==> src/rtl/instr_encoder_if.sv <==
// Handshake and memory-write bundle for the instruction encoder.
// master drives the fields, slave is the encoder.
interface instr_encoder_if #(
    parameter int ADDR_W = 4
);
    logic              i_start;
    logic              i_valid;
    logic              o_ready;
    logic [3:0]        i_opcode;
    logic [3:0]        i_srcadd1;
    logic [3:0]        i_srcadd2;
    logic [3:0]        i_destadd;
    logic              i_last;
    logic              o_mem_we;
    logic [ADDR_W-1:0] o_mem_addr;
    logic [15:0]       o_mem_wdata;
    logic              o_busy;
    logic              o_done;
    logic [ADDR_W:0]   o_count;
    logic              o_full;

    modport master (
        output i_start, i_valid, i_opcode, i_srcadd1,
        output i_srcadd2, i_destadd, i_last,
        input  o_ready, o_mem_we, o_mem_addr, o_mem_wdata,
        input  o_busy, o_done, o_count, o_full
    );

    modport slave (
        input  i_start, i_valid, i_opcode, i_srcadd1,
        input  i_srcadd2, i_destadd, i_last,
        output o_ready, o_mem_we, o_mem_addr, o_mem_wdata,
        output o_busy, o_done, o_count, o_full
    );
endinterface

==> src/rtl/instr_encoder.sv <==
// Packs decoded instruction fields into 16-bit words and writes them
// sequentially into instruction memory from address 0.
module instr_encoder #(
    parameter int ADDR_W = 4
) (
    input logic            i_clk,
    input logic            i_rst,
    instr_encoder_if.slave bus
);
    typedef enum logic [1:0] {
        IDLE,
        LOAD,
        DONE
    } state_t;

    localparam logic [ADDR_W:0] LAST_PTR =
        (ADDR_W+1)'((1 << ADDR_W) - 1);

    state_t state;
    logic   accept;
    logic   at_end;

    assign bus.o_ready = (state == LOAD);
    assign bus.o_busy  = (state != IDLE);
    assign accept      = bus.i_valid & bus.o_ready;
    // o_count doubles as the write pointer; it never exceeds LAST_PTR in LOAD
    assign at_end      = (bus.o_count == LAST_PTR);

    always_ff @(posedge i_clk or posedge i_rst) begin
        if (i_rst) begin
            state           <= IDLE;
            bus.o_mem_we    <= 1'b0;
            bus.o_mem_addr  <= '0;
            bus.o_mem_wdata <= '0;
            bus.o_done      <= 1'b0;
            bus.o_count     <= '0;
            bus.o_full      <= 1'b0;
        end else begin
            bus.o_mem_we <= 1'b0;
            bus.o_done   <= 1'b0;
            unique case (state)
                IDLE: begin
                    if (bus.i_start) begin
                        state       <= LOAD;
                        bus.o_count <= '0;
                        bus.o_full  <= 1'b0;
                    end
                end
                LOAD: begin
                    if (accept) begin
                        bus.o_mem_we    <= 1'b1;
                        bus.o_mem_addr  <= bus.o_count[ADDR_W-1:0];
                        bus.o_mem_wdata <= {bus.i_opcode, bus.i_srcadd1,
                                            bus.i_srcadd2, bus.i_destadd};
                        bus.o_count     <= bus.o_count + 1'b1;
                        if (bus.i_last || at_end) begin
                            state      <= DONE;
                            bus.o_done <= 1'b1;
                            bus.o_full <= at_end & ~bus.i_last;
                        end
                    end
                end
                DONE: begin
                    state <= IDLE;
                end
                default: begin
                    state <= IDLE;
                end
            endcase
        end
    end
endmodule

==> src/flat_wrapper.sv <==
// flat-port wrapper written by rule: the top's interface ports become plain ports
module instr_encoder_flat 
#(
    parameter int ADDR_W = 4
)
  (i_clk, i_rst, bus_i_start, bus_i_valid, bus_i_opcode, bus_i_srcadd1, bus_i_srcadd2, bus_i_destadd, bus_i_last, bus_o_ready, bus_o_mem_we, bus_o_mem_addr, bus_o_mem_wdata, bus_o_busy, bus_o_done, bus_o_count, bus_o_full);
  instr_encoder_if #(.ADDR_W(ADDR_W)) bus_i ();
  input logic i_clk;
  input logic i_rst;
  input wire logic [$bits(bus_i.i_start)-1:0] bus_i_start;
  input wire logic [$bits(bus_i.i_valid)-1:0] bus_i_valid;
  input wire logic [$bits(bus_i.i_opcode)-1:0] bus_i_opcode;
  input wire logic [$bits(bus_i.i_srcadd1)-1:0] bus_i_srcadd1;
  input wire logic [$bits(bus_i.i_srcadd2)-1:0] bus_i_srcadd2;
  input wire logic [$bits(bus_i.i_destadd)-1:0] bus_i_destadd;
  input wire logic [$bits(bus_i.i_last)-1:0] bus_i_last;
  output wire logic [$bits(bus_i.o_ready)-1:0] bus_o_ready;
  output wire logic [$bits(bus_i.o_mem_we)-1:0] bus_o_mem_we;
  output wire logic [$bits(bus_i.o_mem_addr)-1:0] bus_o_mem_addr;
  output wire logic [$bits(bus_i.o_mem_wdata)-1:0] bus_o_mem_wdata;
  output wire logic [$bits(bus_i.o_busy)-1:0] bus_o_busy;
  output wire logic [$bits(bus_i.o_done)-1:0] bus_o_done;
  output wire logic [$bits(bus_i.o_count)-1:0] bus_o_count;
  output wire logic [$bits(bus_i.o_full)-1:0] bus_o_full;
  assign bus_i.i_start = bus_i_start;
  assign bus_i.i_valid = bus_i_valid;
  assign bus_i.i_opcode = bus_i_opcode;
  assign bus_i.i_srcadd1 = bus_i_srcadd1;
  assign bus_i.i_srcadd2 = bus_i_srcadd2;
  assign bus_i.i_destadd = bus_i_destadd;
  assign bus_i.i_last = bus_i_last;
  assign bus_o_ready = bus_i.o_ready;
  assign bus_o_mem_we = bus_i.o_mem_we;
  assign bus_o_mem_addr = bus_i.o_mem_addr;
  assign bus_o_mem_wdata = bus_i.o_mem_wdata;
  assign bus_o_busy = bus_i.o_busy;
  assign bus_o_done = bus_i.o_done;
  assign bus_o_count = bus_i.o_count;
  assign bus_o_full = bus_i.o_full;
  instr_encoder #(.ADDR_W(ADDR_W)) u_core (.i_clk(i_clk), .i_rst(i_rst), .bus(bus_i));
endmodule
==> config.mk <==
export PLATFORM = asap7
export DESIGN_NAME = instr_encoder_flat
export DESIGN_NICKNAME = d
export VERILOG_FILES = /design/src/rtl/instr_encoder_if.sv /design/src/rtl/instr_encoder.sv /design/src/flat_wrapper.sv
export SDC_FILE = /design/constraint.sdc
export NUM_CORES = 1
export LEC_CHECK = 0
export ABC_AREA = 1
export BUFFER_PORTS_ARGS = -buffer_cell BUFx2_ASAP7_75t_R
export CORE_MARGIN = 2
export CORE_UTILIZATION = 45
export CORNER = TC
export DETAILED_ROUTE_END_ITERATION = 8
export HOLD_SLACK_MARGIN = 3.0
export PLACE_DENSITY_LB_ADDON = 0.15
export SYNTH_ARGS = -nofsm -noshare
export SYNTH_HDL_FRONTEND = slang
export SYNTH_SLANG_ARGS = --single-unit
==> constraint.sdc <==
# times in ps, capacitances in fF
create_clock -name i_clk -period 320 [get_ports i_clk]
set_input_delay 32 -clock i_clk [delete_from_list [all_inputs] [get_ports i_clk]]
set_output_delay 32 -clock i_clk [all_outputs]
set_load 10 [all_outputs]
* Word level (Yosys, flattened, before mapping)
Cells that the tools add are included.
** Cells by class
- Add/sub/neg operators :: 1
- Multiply operators :: 0
- Divide/modulo/power cells :: 0
- Magnitude comparators :: 0
- Equality and inequality tests :: 5
- Shifts and indexed selects :: 0
- Mux-type cells :: 16
- Bitwise logic cells :: 3
- Reduce and logical (&&, ||, !) cells :: 8
** Operator list (number)
- 5-bit 2-to-1 mux :: 2
- 5-bit case mux with 2 select lines :: 1
- 1-bit 2-to-1 mux :: 8
- 2-bit 2-to-1 mux :: 3
- 2-bit inequality test, second input constant :: 3
- 3-bit AND reduction :: 2
- 5-bit by 1-bit adder with 5-bit output, second input constant :: 1
- 5-bit by 4-bit == test with 1-bit output, second input constant :: 1
- 2-bit case mux with 2 select lines :: 1
- 4-bit AND reduction :: 1
- 2-bit nonzero test :: 2
- 1-bit AND :: 2
- 2-bit by 1-bit == test with 1-bit output, second input constant :: 1
- 2-bit logical NOT :: 1
- 1-bit case mux with 2 select lines :: 1
- 2-bit AND reduction :: 1
- 1-bit logical OR :: 1
- 1-bit inverter :: 1
** Storage, ports and cells
- Register bits after elaboration :: 30
- Bits in latches :: 0
- Memory bits (writable) :: 0
- Bits in read-only memories :: 0
- Input port bits :: 21
- Output and inout port bits :: 30
- Logic and storage cells :: 40
- Memories :: 0

* Depth between registers and ports, before layout
Gate-level depths: netlist of run 1.
- Depth in word-level cells :: 5
- Gate-level depth with buffers :: 6
- Mapped depth without buffers :: 5

* Least setup slack after synthesis of run 1
OpenSTA, ideal clock, no wires.
- Path kind :: register to register
- From :: reg u_core.state[0]
- To :: reg, netlist name u_core.bus.o_count[4]
- Library setup time :: 28.6 ps
- Arrival time :: 203.0 ps
- Required time :: 291.4 ps
- Path slack :: 88.5 ps
- Cell stages (with the launch flop) :: 6
- Buffers on the path :: 0
- Period minus slack after synthesis :: 231.5 ps
- Path through :: DFFASRHQNx1 NAND2x2 NOR2x2 NOR2x2 AOI21x1 OAI21x1
** Between the ends
- Word-level cells in the longest chain between the ends :: 4
- Elaborated cells between the ends (all ways) :: 8
- Classes of those cells :: eq/ne: 3; mux: 1; bitwise: 1; reduce/logical: 3
** Ends and longest elaborated chain
- start: declaration :: line instr_encoder.sv:19 : state_t state;
- start signal: assignment :: line instr_encoder.sv:31 : state <= IDLE;
- start signal: assignment :: line instr_encoder.sv:44 : state <= LOAD;
- start signal: assignment :: line instr_encoder.sv:57 : state <= DONE;
- 2-bit by 1-bit == test with 1-bit output :: line instr_encoder.sv:23, instr_encoder.sv:41
- 1-bit AND :: line instr_encoder.sv:25 : assign accept = bus.i_valid & bus.o_ready;
- 2-bit inequality test (no line)
- 3-bit AND reduction (no line)
Several ways; a longest one is shown, not always the timed one.
A chain may end at the register's enable or synchronous reset.

* Final worst setup path of run 1
- From :: reg u_core.state[1]
- To :: out bus_o_ready
** Between the ends
- Word-level cells in the longest chain between the ends :: 1
** Ends and longest elaborated chain
- 2-bit by 1-bit == test with 1-bit output :: line instr_encoder.sv:23 : assign bus.o_ready = (state == LOAD);
- end: declaration :: line flat_wrapper.sv:17 : output wire logic [$bits(bus_i.o_ready)-1:0] bus_o_ready;
Every way passes these cells.

==> metrics, run 1 <==
Buf+Inv Stages, Crit Path 2; wl on M2 140 um; Worst Hold Class primary input to asynchronous set/reset pin; period utilization about 90%; PortBufs 50; Peak Freq 3490 MHz; drt pass-1 iters 2; maximum root-to-sink buffer count 2; Compound-Gate Fraction of Synth Area 14.2%; status finished, final reports clean; total core area 43.7 um2; Clock Latency Late Sink 49 ps; Starting Density 48.2%; Layout area overhead 28.3%; Worst Skew between 4 and 5 ps; # clock sinks 30; share of layout cells above drive strength 1 between 30 and 40%; vias 1478; Die Y 10.8 um; r2r setup slk 88 ps; crit path max-delay cell type DFFASRHQNx1; gpl congestion 0.519; DRC Markers 0; slowest stage delay, CP 78 ps; Critical Path End Type primary output; sequential area share after synthesis 53.9%; largest family of logic cells by synthesized area simple AND/OR/NAND/NOR gates; measured slew at the worst slew-check pin 95.6 ps; largest net degree at the start of global routing 31; mean post-synth cell area 0.145 um2; Chip Width 10.8 um; post-layout util between 60% and 70%; asr flop ratio synth 100%; PostCTS Resize Cnt 0; H-Tree Level Count 2; Slew Limit Fails 0; Max-Cap Viols 0; P_leak 16.9 nW; Syn Std Cell Area 21.1 um2; I/O Pins between 50 and 60; CP Class flop to primary output; final setup TNS 0 ps; RSZ-0062 raised after global routing false; Seq cells post-synth 30; Final Power between 600 and 700 uW; Post-Route WL approximately 440 um; GR Util All Layers 4.74%; Syn Inst Count 146; YS warnings 1; vias in the first global route around 1.5k; PD cells 23100 nW/um2; CTS Hold Buffers Added 0; DR WL M3 232 um; Setup Fix Bufs, Post-CTS 0; global route total overflow 0; Fin. Hold Viols 0; first-pass GRT wire length roughly 720 um; DRT antenna net count 0; clock-pin slew on the worst setup and hold paths 28 ps; Setup Viol. Count Final 0; CTS tree done; vias per cell around 5.4; Crit path arrival time 255 ps; required time worst endpoint approximately 290 ps; adder-cell share of the synthesized area 0%; post-DR wirelength/cell 1.61 um; critical-path cell list INVx1 -> NOR2x2 -> BUFx2; CP Launch Type flop; routed wl M4 roughly 40 um; commonest non-fill, non-tap cell in the layout BUFx2; main flop type after synthesis DFFASRHQNx1; post-synthesis xor/xnor area fraction 0%; commonest cells after routing, fill and taps aside 57 x BUFx2, 34 x INVx1, 30 x DFFASRHQNx1, 30 x TIEHIx1, 21 x AO21x1; VDD IR max 4.38 mV; detailed placer's ending HPWL about 350 um; relative slew slack between 70% and 80%; Ant. Diodes 0; DR iter-0 viols 37; Simple-Gate Fraction of Synth Area roughly a fifth; Yosys cell types 23; row count 24; CP top delay family buffers and inverters; Nets about 250; worst-path fanout max 25; post-layout min period 287 ps; die area 118 um2; CTS Buf Count 5; Root Driver BUFx2
## worst register-to-register path, delay by kind of cell (launching register included)
kind                   cells  stage delay (ps)
DFF                        1               76
AOI/OAI and AO/OA          2               49
buffers and inverters      2               42
and+or+nand+nor            1               48
## cell usage after synthesis, types with 2 or more instances
library cell | instances | area, um2
OA21x2 | 3 | 0.306
INVx1 | 34 | 1.49
DFFASRHQNx1 | 30 | 11.4
BUFx2 | 2 | 0.146
BUFx6f | 3 | 0.437
AND3x1 | 19 | 1.66
NAND2x1 | 7 | 0.612
AO21x1 | 21 | 1.84
NOR2x1 | 5 | 0.437
OAI21x1 | 3 | 0.350
NOR2x2 | 5 | 0.729
AOI21x1 | 3 | 0.350
## per-stage QoR
step	setup slack [ps]	hold slack, ps	area [um2]	cells
after floorplan	88.5	43.4	22.4	175
after global routing	22.5	10.0	27.1	274
after detailed placement	85.7	60.5	26.6	267
after CTS	30.8	9.19	27.1	274
after global placement	90.9	57.6	26.6	267
final	33.1	10.3	27.1	274
## metal layers
metal / GRT usage [%] / share of wire, %
M2: 8.38 / 32
M3: 9.92 / 53
M4: 2.66 / 9.1
M5: 2.18 / 6.1
M6: 0 / 0
M7: 0 / 0
## logic make-up after synthesis
kind of cell    after synthesis
buf+inv                      43
compound gates               31
simple gates                 41
flops                        30
other cells                   1
## sequential cells by signal, summed over array words and instances (netlist names)
register	cells
u_core.bus.o_full	1
u_core.bus.o_mem_we	1
u_core.bus.o_mem_wdata	16
u_core.bus.o_mem_addr	4
u_core.bus.o_count	5
u_core.bus.o_done	1
u_core.state	2
## worst paths after layout
check                                              startpoint                                endpoint  depth (start not counted)
worst max-delay path              u_core.state[1]$_DFFE_PP0P_                             bus_o_ready                          3
worst min-delay path                                    i_rst             u_core.bus.o_done$_DFF_PP0_                          3
worst max register to register    u_core.state[1]$_DFFE_PP0P_       u_core.bus.o_count[2]$_DFFE_PP0P_                          5
worst min register to register  u_core.bus.o_full$_DFFE_PP0P_           u_core.bus.o_full$_DFFE_PP0P_                          1
max in group asynchronous                               i_rst  u_core.bus.o_mem_wdata[11]$_DFFE_PP0P_                          3
min in group i_clk                                 bus_i_last             u_core.bus.o_done$_DFF_PP0_                          3
## area by class of cell
cell class                 count  area, um2
tap                           48       1.40
tie                           30       1.31
clock buffer                   7      0.510
sequential                    30       11.4
multi-input combinational     72       7.12
inverter                      36       1.63
timing repair buffer          51       3.73
fill                         258       16.7
## where the power goes
part / internal (mW) / switching (mW) / leakage (nW) / total [mW]
clock network: 0.0220 / 0.0341 / 0.477 / 0.0561
logic: 0.102 / 0.282 / 11.5 / 0.384
registers: 0.163 / 0.0228 / 4.91 / 0.186
Power figures use the tool's default switching activity.
==> run 2: changes to the inputs <==
Clock period 320 ps to 230 ps, I/O delays scaled along.
==> metrics, run 2 (synthesized netlist as in run 1, its figures left out) <==
status finished, final reports clean; # clock sinks 30 (unchanged); worst-path fanout max 14 (-44%); reg2reg end u_core.bus.o_mem_wdata[12]$_DFFE_PP0P_; Setup Viol. Count Final 0 (unchanged); Worst Reg-to-Reg Cells 6 (+1); Clock Latency Late Sink 50 ps (about the same); post-layout util 68.1% (+6.2 points); CP Class flop to flop; share of layout cells above drive strength 1 40.2% (+7.9 points); maximum root-to-sink buffer count 2 (unchanged); cell total after placement 273 (+2.2%); required time worst endpoint 263 ps (-25 ps); vias in the first global route 1655 (+12%); PortBufs 50 (unchanged); GR Util All Layers 5.23% (+0.49 points); CTS Buf Count 5 (unchanged); commonest cells after routing, fill and taps aside 69 x BUFx2, 34 x INVx1, 30 x DFFASRHQNx1, 30 x TIEHIx1, 21 x AO21x1; period utilization a little under 100%; vias 1652 (+12%); FILL cells 250 (-3.1%); Critical Path End Type flop; gpl congestion 0.537 (+3.5%); die area 118 um2 (unchanged); switch share 51.9% (-2.2 points); relative slew slack 71.8% (+1.7 points); DR iter-0 viols 22 (-41%); CP top delay family buffers and inverters; Final Power 944 uW (+51%); Ant. Diodes 0 (unchanged); detailed placer's ending HPWL 386 um (+12%); Top Registers u_core.bus.o_mem_wdata: 16 flops, u_core.bus.o_count: 5 flops, u_core.bus.o_mem_addr: 4 flops; wl on M2 161 um (+15%); Worst Skew 3.88 ps (-0.408 ps); Fin. Hold Viols 0 (unchanged); commonest non-fill, non-tap cell in the layout BUFx2; hold path startpoint bus_i_valid; Buf+Inv Stages, Crit Path 3 (+1); Post-Route WL 502 um (+14%); DRC Markers 0 (unchanged); Root Driver BUFx2; CP Launch Type flop; routed wl M4 36 um (-10%); crit path max-delay cell type DFFASRHQNx1; VDD IR max 5.85 mV (+34%); measured slew at the worst slew-check pin 90.2 ps (-5.45 ps); Nets 277 (+12%); Top reg by flops u_core.bus.o_mem_wdata; Slew Limit Fails 0 (unchanged); final setup margin 8.38 ps (-24.7 ps); DR WL M3 256 um (+10%); Chip Width 10.8 um (unchanged); Crit path arrival time 255 ps (about the same); internal cell power 454 uW (+58%); power share of the combinational group 64.0% (+2.6 points); Max-Cap Viols 0 (unchanged); vias per cell 5.43 (+0.74%); first-pass GRT wire length 793 um (+9.8%); Die Y 10.8 um (unchanged); sw power 490 uW (+45%); CTS tree done; Peak Freq 4510 MHz; post-DR wirelength/cell 1.65 um (+2.8%); storage element area 11.4 um2 (unchanged); RSZ-0062 raised after global routing false; PD cells 31700 nW/um2 (+37%); total core area 43.7 um2 (unchanged); I/O Pins 51 (unchanged); largest net degree at the start of global routing 31 (unchanged); final setup TNS 0 ps (unchanged); P_leak 20.3 nW (+20%); multi-input logic area 7.12 um2 (unchanged); global route total overflow 0 (unchanged); clock-pin slew on the worst setup and hold paths 28 ps (about the same); slowest stage delay, CP 65 ps (-13 ps); post-layout min period 222 ps; pre-CTS setup slack 15.9 ps (-69.8 ps); DRT antenna net count 0 (unchanged); worst hold path endpoint u_core.bus.o_mem_we$_DFF_PP0_; row count 24 (unchanged); critical-path cell list BUFx3 -> NOR2x2 -> BUFx3 -> BUFx6f -> AND3x1 -> AO21x1; Starting Density 48.2% (unchanged); max reg flops 16 (unchanged); drt pass-1 iters 2 (unchanged); Post-Layout Cell Count 304 (+11%); hold depth 2; r2r setup slk 8 ps (-79 ps); H-Tree Level Count 2 (unchanged); Layout area overhead 41.3%; sequential share of power 26.5% (-3.2 points); Reg2Reg Launch Point u_core.state[0]$_DFFE_PP0P_; CP most frequent cell BUFx3; clock power share 9.5% (+0.5 points); Worst Hold Class primary input to flop
-- run 2: cell types whose count changed in the layout (fill, tap and decap cells not counted) --
cell,change
BUFx3,+12
BUFx8,+1
BUFx6f,+3
INVx3,+1
BUFx2,+12
BUFx4f,+1
-- run 2: stage by stage --
| stage | instance area, um2 | hold slack [ps] |
|---|---|---|
| 2_1_floorplan | 22.4 | 34.4 |
| 3_3_place_gp | 27.2 | 57.4 |
| 3_5_place_dp | 27.2 | 57.9 |
| 4_1_cts | 29.2 | 3.14 |
| 5_1_grt | 29.8 | 4.03 |
| 6_report | 29.8 | 8.18 |
-- run 2: power by group through the flow --
stage / Clock, mW / Sequential, mW / Combinational [mW]
after floorplan: 0 / 0.260 / 0.462
after global placement: 0 / 0.259 / 0.563
after detailed placement: 0 / 0.261 / 0.567
after CTS: 0.0903 / 0.252 / 0.582
after global routing: 0.0950 / 0.254 / 0.625
final: 0.0893 / 0.250 / 0.605
-- run 2: per-layer routing --
metal	part of all wire, %	vias up	global-route usage (%)
M1	-	635	-
M2	32	873	9.25
M3	51	101	11.0
M4	7.2	43	1.93
M5	9.6	0	3.41
M6	0	0	0
M7	0	-	0
-- run 2: timing repair --
item	in CTS	in global routing
hold buffers	17	1
setup endpoints to repair	1	9
setup buffers	2	5
gates resized for setup	3	4
hold endpoints to repair	27	1
-- run 2: worst max path at each step --
stage,from,to,slack [ps],cells past startpoint
6_report,u_core.state[0]$_DFFE_PP0P_,u_core.bus.o_mem_wdata[12]$_DFFE_PP0P_,8,6
5_1_grt,u_core.bus.o_count[2]$_DFFE_PP0P_,bus_o_count[2],2,3
4_1_cts,u_core.bus.o_count[2]$_DFFE_PP0P_,bus_o_count[2],1,3
3_5_place_dp,u_core.state[0]$_DFFE_PP0P_,u_core.bus.o_mem_wdata[13]$_DFFE_PP0P_,16,5
3_3_place_gp,u_core.state[0]$_DFFE_PP0P_,u_core.bus.o_count[3]$_DFFE_PP0P_,19,5
2_1_floorplan,u_core.state[0]$_DFFE_PP0P_,u_core.bus.o_count[4]$_DFFE_PP0P_,-0.5,5
-- run 2: layout make-up --
cell class / count / area share, %
clock buffer: 6 / 1.81
clock inverter: 1 / 0.245
inverter: 36 / 5.48
multi-input combinational: 72 / 23.9
sequential: 30 / 38.2
tap: 48 / 4.70
tie: 30 / 4.40
timing repair buffer: 81 / 21.3
==> run 3: changes to the inputs <==
Settings changed: CORE_UTILIZATION 45 to 25.
==> metrics, run 3 (synthesized netlist as in run 1, its figures left out) <==
status finished, final reports clean; DRT antenna net count 0 (unchanged); CP Class flop to primary output; I/O Pins 51 (unchanged); cell total after placement 293 (+7.3%); CTS Buf Count 5 (unchanged); Critical Path End Type primary output; clock-pin slew on the worst setup and hold paths 28 ps (about the same); commonest cells after routing, fill and taps aside 68 x BUFx2, 34 x INVx1, 30 x DFFASRHQNx1, 30 x TIEHIx1, 21 x AO21x1; Nets 279 (+0.72%); die area 174 um2 (+48%); Clock Latency Late Sink 50 ps (about the same); crit path max-delay cell type DFFASRHQNx1; Post-Route WL 524 um (+4.4%); Design Area, Final 30.6 um2 (+2.7%); placed inst area 28.0 um2 (+2.8%); largest net degree at the start of global routing 31 (unchanged); vias in the first global route 1550 (-6.3%); CTS tree done; worst-path fanout max 3 (-11); Post-Layout Cell Count 323 (+6.3%); detailed placer's ending HPWL 393 um (+1.9%); RSZ-0062 raised after global routing false; VDD IR max 6.02 mV (+2.8%); global route total overflow 0 (unchanged); max reg flops 16 (unchanged); row count 33 (+38%); post-DR wirelength/cell 1.62 um (-1.8%); Starting Density 25.9% (-22 points); total core area 81.3 um2 (+86%); Layout area overhead 45.1%; Top Registers u_core.bus.o_mem_wdata: 16 flops, u_core.bus.o_count: 5 flops, u_core.bus.o_mem_addr: 4 flops; Die Y 13.2 um (+22%); DRC Markers 0 (unchanged); Root Driver BUFx2; critical-path cell list BUFx3 -> INVx1 -> BUFx4f; Buf+Inv Stages, Crit Path 3 (unchanged); CP Launch Type flop; PortBufs 50 (unchanged); measured slew at the worst slew-check pin 94.8 ps (+4.64 ps); first-pass GRT wire length 828 um (+4.4%); GR Util All Layers 3.70% (-1.5 points); Max-Cap Viols 0 (unchanged); vias 1597 (-3.3%); pre-CTS setup slack 14.6 ps (-1.32 ps); FILL cells 420 (+68%); vias per cell 4.94 (-9.0%); gpl congestion 0.509 (-5.2%); DR iter-0 viols 20 (-9.1%); Final Power 960 uW (+1.6%); PD cells 31300 nW/um2 (-1.1%); maximum root-to-sink buffer count 2 (unchanged); commonest non-fill, non-tap cell in the layout BUFx2; Crit path arrival time 198 ps (-57 ps); P_leak 20.9 nW (+2.5%); Setup Viol. Count Final 0 (unchanged); final setup TNS 0 ps (unchanged); Worst Hold Class primary input to asynchronous set/reset pin; final setup margin 9.44 ps (+1.06 ps); H-Tree Level Count 2 (unchanged); Fin. Hold Viols 0 (unchanged); slowest stage delay, CP 67 ps (+2 ps); CP top delay family buffers and inverters; Peak Freq 4530 MHz (+0.48%); Worst Skew 4.07 ps (+0.192 ps); drt pass-1 iters 3 (+1); Slew Limit Fails 0 (unchanged); required time worst endpoint 207 ps (-56 ps); # clock sinks 30 (unchanged); Chip Width 13.2 um (+22%); period utilization 95.9% (-0.46 points); Top reg by flops u_core.bus.o_mem_wdata; relative slew slack 70.4% (-1.5 points); Ant. Diodes 0 (unchanged); post-layout min period 221 ps (-1.06 ps); share of layout cells above drive strength 1 40.5% (+0.23 points)
-- run 3: cell types whose count changed in the layout (fill, tap and decap cells not counted) --
cell / delta
BUFx12f: +1
BUFx3: +2
INVx3: -1
BUFx2: -1
-- run 3: area by class of cell --
| type | count | area, um2 | area share, % |
|---|---|---|---|
| tie | 30 | 1.31 | 4.29 |
| timing repair buffer | 83 | 6.72 | 22.0 |
| inverter | 36 | 1.63 | 5.33 |
| multi-input combinational | 72 | 7.12 | 23.2 |
| tap | 66 | 1.92 | 6.29 |
| sequential | 30 | 11.4 | 37.1 |
| clock buffer | 6 | 0.539 | 1.76 |
-- run 3: layer usage --
metal / vias up / global-route usage [%] / routed length, um
M6: 0 / 0 / 0
M3: 77 / 6.67 / 228
M5: 0 / 1.24 / 21
M2: 858 / 8.18 / 221
M1: 638 / - / -
M4: 24 / 2.13 / 52
M7: - / 0 / 0
-- run 3: timing repair --
item                                    in CTS  in global routing
hold buffers                                17                  0
endpoints found under the setup margin       3                  4
endpoints found under the hold margin       19                  0
gates resized for setup                      3                  5
setup buffers                                4                  3
-- run 3: path summary, 6_finish.rpt --
check	startpoint	to	slack (ps)	depth (start not counted)
max in group asynchronous	i_rst	u_core.bus.o_mem_wdata[7]$_DFFE_PP0P_	199	3
worst min-delay path	i_rst	u_core.bus.o_mem_wdata[15]$_DFFE_PP0P_	3	3
min in group i_clk	bus_i_valid	u_core.bus.o_mem_we$_DFF_PP0_	10	2
worst min register to register	u_core.bus.o_full$_DFFE_PP0P_	u_core.bus.o_full$_DFFE_PP0P_	57	1
worst max-delay path	u_core.bus.o_count[2]$_DFFE_PP0P_	bus_o_count[2]	9	3
worst max register to register	u_core.state[0]$_DFFE_PP0P_	u_core.bus.o_count[3]$_DFFE_PP0P_	16	6
-- run 3: power breakdown --
part | switching, mW | internal [mW] | total (mW)
combinational | 0.419 | 0.205 | 0.624
clock | 0.0497 | 0.0367 | 0.0865
sequential | 0.0224 | 0.226 | 0.249
-- run 3: worst register-to-register path: cells and delay by family, from the launching register on --
kind | cells | stage delay, ps
buffers and inverters | 2 | 36
and+or+nand+nor | 3 | 69
AOI/OAI and AO/OA | 1 | 31
DFF | 1 | 64
-- run 3: per-stage QoR --
stage               util [%]  hold slack (ps)
floorplan                  -             34.4
global placement        34.4             57.3
detailed placement      34.4             58.3
CTS                     37.1             4.17
global route            37.7             3.13
finish                  37.7             2.99
